--- src/rtl/if_id_reg_pkg.sv ---
// Shared constants and types for the IF/ID pipeline register of the MIPS P7 core.
// Holds the reset/exception PCs, the bubble instruction word and the valid-state encoding.
package if_id_reg_pkg;

    localparam logic [31:0] DEF_RESET_PC = 32'h0000_3000;
    localparam logic [31:0] DEF_EXC_PC   = 32'h0000_4180;
    localparam logic [31:0] DEF_NOP_WORD = 32'h0000_0000;
    localparam logic [4:0]  EXC_NONE     = 5'd0;
    localparam logic [4:0]  EXC_ADEL     = 5'd4;

    // The valid bit is the state register itself.
    typedef enum logic {
        BUBBLE = 1'b0,
        VALID  = 1'b1
    } vstate_t;

endpackage

--- src/rtl/if_id_reg.sv ---
// IF->ID pipeline register: 1-cycle capture with req > stall > flush > load priority.
// Optional macro IF_ID_STALL_CNT_EN adds a free-running stall counter output ID_StallCnt.
module if_id_reg
    import if_id_reg_pkg::*;
#(
    parameter logic [31:0] RESET_PC = DEF_RESET_PC,
    parameter logic [31:0] EXC_PC   = DEF_EXC_PC,
    parameter logic [31:0] NOP_WORD = DEF_NOP_WORD
) (
    input  logic        clk,
    input  logic        reset,
    input  logic        req,
    input  logic        stall,
    input  logic        flush,
    input  logic [31:0] IF_PC,
    input  logic [31:0] IF_Instr,
    input  logic        IF_BD,
    input  logic [4:0]  IF_ExcCode,
    output logic [31:0] ID_PC,
    output logic [31:0] ID_Instr,
    output logic        ID_BD,
    output logic [4:0]  ID_ExcCode,
    output logic        ID_Valid
`ifdef IF_ID_STALL_CNT_EN
    ,
    output logic [31:0] ID_StallCnt
`endif
);

    vstate_t     state_reg, state_next;
    logic [31:0] pc_reg, pc_next;
    logic [31:0] instr_reg, instr_next;
    logic        bd_reg, bd_next;
    logic [4:0]  exc_reg, exc_next;

    always_ff @(posedge clk or negedge reset) begin
        if (!reset) begin
            state_reg <= BUBBLE;
            pc_reg    <= RESET_PC;
            instr_reg <= NOP_WORD;
            bd_reg    <= 1'b0;
            exc_reg   <= EXC_NONE;
        end else begin
            state_reg <= state_next;
            pc_reg    <= pc_next;
            instr_reg <= instr_next;
            bd_reg    <= bd_next;
            exc_reg   <= exc_next;
        end
    end

    always_comb begin
        state_next = state_reg;
        pc_next    = pc_reg;
        instr_next = instr_reg;
        bd_next    = bd_reg;
        exc_next   = exc_reg;
        if (req) begin
            state_next = BUBBLE;
            pc_next    = EXC_PC;
            instr_next = NOP_WORD;
            bd_next    = 1'b0;
            exc_next   = EXC_NONE;
        end else if (stall) begin
            // Hold everything; a pending flush waits until the stall clears.
        end else if (flush) begin
            state_next = BUBBLE;
            pc_next    = IF_PC;
            instr_next = NOP_WORD;
            bd_next    = 1'b0;
            exc_next   = EXC_NONE;
        end else begin
            // A faulting fetch still reaches CP0 with its PC, BD and code, but never decodes.
            state_next = VALID;
            pc_next    = IF_PC;
            instr_next = (IF_ExcCode == EXC_NONE) ? IF_Instr : NOP_WORD;
            bd_next    = IF_BD;
            exc_next   = IF_ExcCode;
        end
    end

    assign ID_PC      = pc_reg;
    assign ID_Instr   = instr_reg;
    assign ID_BD      = bd_reg;
    assign ID_ExcCode = exc_reg;
    assign ID_Valid   = (state_reg == VALID);

`ifdef IF_ID_STALL_CNT_EN
    logic [31:0] stall_cnt_reg;

    always_ff @(posedge clk or negedge reset) begin
        if (!reset) begin
            stall_cnt_reg <= 32'd0;
        end else if (stall && !req) begin
            stall_cnt_reg <= stall_cnt_reg + 32'd1;
        end
    end

    assign ID_StallCnt = stall_cnt_reg;
`endif

endmodule

--- config.mk ---
export PLATFORM = ihp-sg13g2
export DESIGN_NAME = if_id_reg
export DESIGN_NICKNAME = d
export VERILOG_FILES = /design/src/rtl/if_id_reg_pkg.sv /design/src/rtl/if_id_reg.sv
export SDC_FILE = /design/constraint.sdc
export NUM_CORES = 1
export LEC_CHECK = 0
export BUFFER_PORTS_ARGS = -buffer_cell sg13g2_buf_2
export CAP_MARGIN = 20
export CORE_ASPECT_RATIO = 1.4
export CORE_MARGIN = 20
export CORE_UTILIZATION = 40
export DETAILED_ROUTE_END_ITERATION = 10
export PLACE_DENSITY = 0.7
export SETUP_SLACK_MARGIN = 0.3
export SKIP_LAST_GASP = 1
export SYNTH_ARGS = -nofsm -noshare
export SYNTH_HDL_FRONTEND = slang
export SYNTH_SLANG_ARGS = --single-unit
--- constraint.sdc ---
create_clock -name clk -period 3.1 [get_ports clk]
set_input_delay 0.62 -clock clk [delete_from_list [all_inputs] [get_ports clk]]
set_output_delay 0.62 -clock clk [all_outputs]
set_load 0.1 [all_outputs]
**Word level (Yosys, flattened, before mapping)**

Cells that the tools add are included.

- Logic and storage cells: 22
- Register bits: 71

- Reductions and logical operators: 1
- Equality and inequality tests: 1
- Mux-type cells: 15

Operator list:

| operator | count |
|---|---|
| two-way mux 32 bit | 6 |
| two-way mux 5 bit | 3 |
| two-way mux 1 bit | 6 |
| logical NOT 5 bit | 1 |
| != test 2 bit (second input constant) | 1 |

**Longest topological paths before layout**

Gate-level depths: netlist (run 1).

- Word-level depth: 5
- Mapped depth: 6
- Gate-level depth less buffers: 3

**Worst setup path after synthesis (run 1)**

No wires, ideal clock.

- Path type: input to register
- Start: in req
- End: reg instr_reg[10] (netlist: ID_Instr[10])
- Data required time: 2.984 ns
- Buffers on the path: 3
- Stages: 6
- Path slack: 1.701 ns
- Arrival: 1.282 ns
- Cells stage by stage: buf_8 -> nor3_2 -> and3_1 -> buf_8 -> buf_8 -> a21o_1

- Word-level cells in the longest chain between the ends: 1
- Elaborated cells on any way between the ends: 2

RTL lines:

| item | RTL line | text |
|---|---|---|
| start: declaration | if_id_reg.sv:12 | `input logic req,` |
| != test 2 bit (no line) / two-way mux 32 bit (equally long branches) | - |  |
| end signal: assignment | if_id_reg.sv:46 | `instr_reg <= instr_next;` |
| end: declaration | if_id_reg.sv:32 | `logic [31:0] instr_reg, instr_next;` |

Parallel ways exist; a longest one is shown, timed or not.
A chain may end at the register's enable or synchronous reset.

**Worst setup path after layout (run 1)**

- Start: in req
- End: reg instr_reg[2] (netlist: ID_Instr[2])

The elaborated chain is that of the path after synthesis.

==> results of run 1 <==
==> area by class of cell <==
cell class                      instances  area, µm²
Inverter                                8      43.55
Clock inverter                          9      48.99
Timing Repair Buffer                  180       1569
Fill cell                             725       5772
Sequential cell                        71       3478
Clock buffer                           17      391.9
Multi-Input combinational cell        167       1651
==> logic make-up (layout without fill, tap and decap cells) <==
| group | count (synthesis) | after routing | share of synthesized area [%] |
|---|---|---|---|
| compound gates | 66 | 66 | 13.50 |
| buf+inv | 27 | 214 | 5.039 |
| flops | 71 | 71 | 64.40 |
| mux | 5 | 5 | 1.680 |
| simple gates | 96 | 96 | 15.39 |
==> flip-flops by register name (all words and copies together), names as in the netlist <==
name	flops
ID_ExcCode	5
ID_Instr	32
ID_BD	1
ID_Valid	1
ID_PC	32
==> through the flow <==
step | total power, µW | util (%) | instance area, µm² | cells | worst slack, ns
after floorplan | 1409 | - | 5401 | 265 | 1.701
after global placement | 1484 | 52.04 | 6742 | 426 | 1.092
after detailed placement | 1485 | 52.04 | 6742 | 426 | 1.029
after CTS | 2133 | 55.45 | 7183 | 452 | 1.369
after global routing | 2184 | 55.45 | 7183 | 452 | 1.270
final | 2117 | 55.45 | 7183 | 452 | 1.383
==> power breakdown <==
| group | switching (µW) | total (µW) | internal, µW |
|---|---|---|---|
| clock network | 247 | 644 | 397 |
| logic | 141 | 202 | 60.1 |
| registers | 8.60 | 1270 | 1260 |
==> Yosys cell counts <==
library cell,instances,area [µm²]
buf_1,12,87.09
dfrbpq_1,71,3478
a21oi_1,27,244.9
nand2b_1,29,263.1
and2_1,32,290.3
buf_2,1,9.072
a22oi_1,6,65.09
nand2_1,27,196.0
nor3_2,1,16.33
a21o_1,33,419.1
mux2_1,5,90.72
buf_8,5,117.9
and3_1,1,12.70
or2_1,3,27.22
nor2b_1,1,9.072
nor3_1,1,9.072
buf_4,1,14.52
nor2_1,1,7.258
inv_1,8,43.55
==> how the worst max path moves through the flow <==
stage	slack (ns)	cells after the start	end	from
final	1.38	7	ID_Instr[2]	req
after global placement	1.09	7	ID_Instr[13]	req
after detailed placement	1.03	7	ID_Instr[12]	req
after CTS	1.37	7	ID_Instr[2]	req
after global routing	1.27	7	ID_Instr[2]	req
after floorplan	1.70	6	ID_Instr[10]	req
==> worst register-to-register path: cells and delay by family (launching register included) <==
family / cells / stage delay [ns]
flops: 1 / 0.19
mux: 1 / 0.11
simple gates: 1 / 0.10
==> metal layers <==
layer / part of all wire, % / up-vias
Metal1: - / 1298
Metal3: 49 / 8
Metal4: 0.11 / 0
Metal5: 0 / -
Metal2: 51 / 1065
==> impl_metrics.py, run 1 <==
metrics = {
    "clocking": {
        "clock_sinks": 71,
        "cts_resized": 0,
        "cts_buffer_depth": 2,
        "cts_hold_buf": 0,
        "cts_tree": "built",
        "postCtsSetupBuffers": 0,
        "cts-htree-levels": 4,
        "clock_latency_ns": 0.33,
        "clk_pin_slew_ns": 0.03,
        "root_buffer": "buf_4",
        "cts_buffers": 17,
    },
    "grt": {
        "track_usage_pct": 6.942,
        "gr-total-overflow": 0,
        "grtUsagemetal2_pct": 16.43,
        "grt_pass1_wl_um": 18370,
        "grt.metal3_usage_pct": 11.90,
        "grt_max_degree": 17,
        "grt_pass1_vias": 2605,
        "antenna_found_initial": 0,
        "grt_use_metal4_pct": 0,
        "top_usage_layer": "Metal2",
    },
    "route": {
        "drc": 0,
        "first_pass_iters": 4,
        "vias": 2371,
        "wl_metal3_um": 6041,
        "metal4_length_um": 13,
        "viasPerCell": 5.246,
        "wl_metal2_um": 6240,
        "totalWireLength_um": 12300,
        "ant_nets": 0,
        "drtIter0Drc": 76,
        "wl_per_cell_um": 27.20,
    },
    "place": {
        "dp_hpwl_um": 10100,
        "globalplace.congestion": 0.5939,
        "port_buffers": 145,
    },
    "power_and_ir_drop": {
        "power_density_mw_per_mm2": 294.7,
        "peakVddDrop_uv": 2311,
        "leakagePower_uw": 0.4044,
    },
    "final_layout": {
        "layout_common_cells": "145 x buf_2, 71 x dfrbpq_1, 35 x buf_1, 33 x a21o_1, 32 x and2_1",
        "area_growth_pct": 32.99,
        "final_common_cell": "buf_2",
        "drive_gt1_share_pct": 36.06,
        "diodes": 0,
        "nNetsFinal": 520,
    },
    "timing": {
        "max_freq_mhz": 582.5,
        "finalHoldViolations": 0,
        "worst_slew_pin_slew_ns": 0.2833,
        "fin_skew_ns": 0,
        "drv_slew": 0,
        "post-route-min-period_ns": 1.717,
        "slew_headroom_pct": 88.70,
        "drv_fanout": 1,
        "grt_setup_unrepaired": "false",
        "setup_tns_ns": 0,
        "post-route-period-util_pct": 55.38,
        "finalSetupViolations": 0,
        "holdWs_ns": 0.2994,
    },
    "hold_path": {
        "holdPathEnd": "ID_PC[17]",
        "hp-start": "ID_PC[17]",
        "hold_depth": 2,
        "hold_class": "reg2reg",
    },
    "critical_path": {
        "r2r-start": "ID_PC[8]",
        "rr_worst_depth": 2,
        "crit_path_max_incr_delay_ns": 0.28,
        "cp_top_family": "buffers and inverters",
        "crit_top_cell": "buf_1",
        "rrSetupSlack_ns": 2.59,
        "crit_fanout": 8,
        "crit_path_start_kind": "primary input",
        "required_ns": 3.31,
        "cp_data_arrival_time_ns": 1.93,
        "end_kind": "flip-flop",
        "critical-path-slowest-cell": "and3_1",
        "path_class": "in2reg",
        "r2r-end": "ID_PC[8]",
        "path_cells": "buf_2 > nor3_2 > and3_1 > buf_1 > buf_1 > buf_1 > a21o_1",
        "crit_buf_inv": 4,
    },
    "synthesis": {
        "ys_warn_count": 1,
        "synthesis.area_mm2": 0.005401,
        "yosysUniqueCellTypes": 19,
        "yosysSeqAreaShare_pct": 64.40,
        "syn_nets": 340,
        "syn_inst": 265,
        "avgSynthCellArea_um2": 20.38,
        "ys_seq_elements": 71,
    },
    "floorplan": {
        "core_mm2": 0.01295,
        "die_h_um": 177.5,
        "initial_core_util_pct": 41.69,
        "die_x_um": 138.2,
        "nWellTaps": 0,
        "ioPinCount": 146,
        "dieArea_mm2": 0.02453,
        "num_rows": 35,
    },
    "outcome": {
        "status": "complete, but fails checks",
        "violations": "max-fanout violations",
    },
    "flow_run": {
        "maxCapViolCount": 0,
    },
}
(Power assumes the default switching activity.)
==> run 2, diff against run 1 <==
--- a/config.mk
+++ b/config.mk
@@ -5,13 +5,14 @@
 export SDC_FILE = /design/constraint.sdc
 export NUM_CORES = 1
 export LEC_CHECK = 0
+export ABC_AREA = 1
 export BUFFER_PORTS_ARGS = -buffer_cell sg13g2_buf_2
 export CAP_MARGIN = 20
 export CORE_ASPECT_RATIO = 1.4
 export CORE_MARGIN = 20
 export CORE_UTILIZATION = 40
 export DETAILED_ROUTE_END_ITERATION = 10
-export PLACE_DENSITY = 0.7
+export PLACE_DENSITY = 0.69
 export SETUP_SLACK_MARGIN = 0.3
 export SKIP_LAST_GASP = 1
 export SYNTH_ARGS = -nofsm -noshare
==> constraint.sdc (replaced) <==
create_clock -name clk -period 1.7 [get_ports clk]
set_input_delay 0.34 -clock clk [delete_from_list [all_inputs] [get_ports clk]]
set_output_delay 0.34 -clock clk [all_outputs]
set_load 0.1 [all_outputs]
==> impl_metrics.py, run 2 <==
metrics = {
    "outcome": {
        "status": "complete, but fails checks",
        "violations": "max-fanout violations",
    },
    "grt": {
        "track_usage_pct": 7.067,
        "grt_max_degree": 17,
        "grt_pass1_vias": 2860,
        "antenna_found_initial": 0,
        "grt_pass1_wl_um": 19420,
        "gr-total-overflow": 0,
    },
    "place": {
        "dp_hpwl_um": 10720,
        "port_buffers": 145,
        "globalplace.congestion": 0.5486,
        "placedCellCount": 512,
    },
    "clocking": {
        "clock_latency_ns": 0.33,
        "cts_tree": "built",
        "cts_buffer_depth": 2,
        "cts-htree-levels": 4,
        "postCtsSetupBuffers": 0,
        "clock_sinks": 71,
        "cts_buffers": 17,
        "clk_pin_slew_ns": 0.03,
        "cts_hold_buf": 0,
        "cts_resized": 0,
        "root_buffer": "buf_4",
    },
    "final_layout": {
        "final_common_cell": "buf_2",
        "fillers": 804,
        "area_growth_pct": 31.64,
        "diodes": 0,
        "layout_common_cells": "147 x buf_2, 104 x nand2_1, 71 x dfrbpq_1, 48 x inv_1",
        "nNetsFinal": 606,
        "drive_gt1_share_pct": 33.83,
        "final_cells": 538,
    },
    "floorplan": {
        "die_h_um": 181.8,
        "die_x_um": 141.3,
        "ioPinCount": 146,
        "num_rows": 36,
        "core_mm2": 0.01372,
        "nWellTaps": 0,
        "initial_core_util_pct": 41.89,
        "dieArea_mm2": 0.02569,
    },
    "timing": {
        "finalHoldViolations": 0,
        "setup_tns_ns": 0,
        "max_freq_mhz": 904.9,
        "fin_skew_ns": 0,
        "post-route-period-util_pct": 65.00,
        "grt_setup_unrepaired": "false",
        "worst_slew_pin_slew_ns": 0.2340,
        "drv_fanout": 1,
        "post-route-min-period_ns": 1.105,
        "finalSetupViolations": 0,
        "drv_slew": 0,
        "slew_headroom_pct": 90.67,
    },
    "synthesis": {
        "synthesis.area_mm2": 0.005746,
        "ys_seq_elements": 71,
        "synth_top_cell_by_area": "dfrbpq_1",
        "yosysUniqueCellTypes": 17,
        "yosysSeqAreaShare_pct": 60.53,
        "synth_top_area_share_pct": 60.53,
        "yosys-top-cells-area": "dfrbpq_1 61%, nand2_1 13%, o21ai_1 6.2%",
        "synth-xor-area-share_pct": 0,
        "synth_comb_area_leader": "simple AND/OR/NAND/NOR gates",
        "synth.area.mux_share_pct": 0,
        "syn_nets": 420,
        "yosysMostFrequentCell": "nand2_1",
        "syn_inst": 345,
        "yosys.area_share.simple_pct": 23.97,
        "avgSynthCellArea_um2": 16.66,
        "ys_warn_count": 1,
        "synth_compound_area_share_pct": 6.947,
        "yosys_most_used_dff": "dfrbpq_1",
        "synthTopCellsByCount": "104 x nand2_1, 71 x dfrbpq_1, 39 x inv_1, 39 x o21ai_1, 27 x nand3_1",
    },
    "route": {
        "wl_metal3_um": 5987,
        "totalWireLength_um": 13040,
        "first_pass_iters": 4,
        "viasPerCell": 5.039,
        "drtIter0Drc": 79,
        "vias": 2711,
        "wl_per_cell_um": 24.23,
        "metal4_length_um": 73,
        "ant_nets": 0,
        "drc": 0,
        "wl_metal2_um": 6974,
        "highest_layer": "Metal4",
    },
    "critical_path": {
        "required_ns": 1.36,
        "critical-path-slowest-cell": "buf_2",
        "cp_data_arrival_time_ns": 0.77,
        "crit_path_start_kind": "flip-flop",
        "path_cells": "inv_1 > buf_2",
        "end_kind": "primary output",
        "path_class": "reg2out",
        "crit_buf_inv": 2,
        "crit_fanout": 2,
        "crit_path_max_incr_delay_ns": 0.21,
        "cp_top_family": "buffers and inverters",
    },
    "flow_run": {
        "maxCapViolCount": 0,
    },
    "power_and_ir_drop": {
        "power_density_mw_per_mm2": 518.9,
        "leakagePower_uw": 0.4244,
        "peakVddDrop_uv": 6686,
    },
    "hold_path": {
        "hold_class": "in2reg",
    },
}
run 2: logic make-up (layout without fill, tap and decap cells):
| logic type | count (synthesis) | in the layout |
|---|---|---|
| flip-flops | 71 | 71 |
| AO/OA/AOI/OAI | 44 | 44 |
| AND/OR/NAND/NOR | 168 | 168 |
| buffers and inverters | 62 | 255 |
run 2: area by class of cell:
cell class	count	area [µm²]	share of cell area [%]
multi-input cells	212	1776	23.48
flip-flops and latches	71	3478	45.98
repair buffers	187	1631	21.56
inverters	42	237.7	3.142
clock inverters	9	48.99	0.6476
clock buffers	17	391.9	5.181
run 2: final timing paths:
check | end | slack [ns] | from | depth (start not counted)
max in group asynchronous | ID_Instr[13] | 0.97 | reset | 3
setup / recovery | ID_PC[12] | 0.59 | ID_PC[12] | 2
hold / removal | ID_PC[13] | 0.14 | IF_PC[13] | 2
min in group asynchronous | ID_PC[13] | 0.24 | reset | 1
setup reg to reg | ID_PC[3] | 1.22 | ID_PC[3] | 2
hold reg to reg | ID_BD | 0.29 | ID_BD | 2
run 2: worst register-to-register path, stage by stage, from the launching register on:
cell and delay, ns:
dfrbpq_1 0.18, inv_1 0.04, o21ai_1 0.12
run 2: routing by layer:
metal,vias to the layer above,global-route usage (%)
Metal1,1508,-
Metal2,1183,17.42
Metal3,20,11.47
Metal4,0,0
Metal5,-,0
run 2: metrics by stage:
stage                     instance area [µm²]  hold slack (ns)  util, %  setup WS, ns  total power [µW]
after floorplan                          5746           0.2990        -        0.7440              2624
after global placement                   7123           0.2786    51.93        0.4633              2760
after detailed placement                 7123           0.2813    51.93        0.4212              2764
after CTS                                7564           0.1306    55.15        0.5776              3952
after global routing                     7564           0.1052    55.15        0.5333              4046
final                                    7564           0.1401    55.15        0.5949              3925
run 2: report_power, final:
group / total (µW) / switching (µW) / internal (µW)
sequential: 2320 / 15.2 / 2310
clock: 1190 / 461 / 725
combinational: 416 / 295 / 121
total: 3930 / 770 / 3150
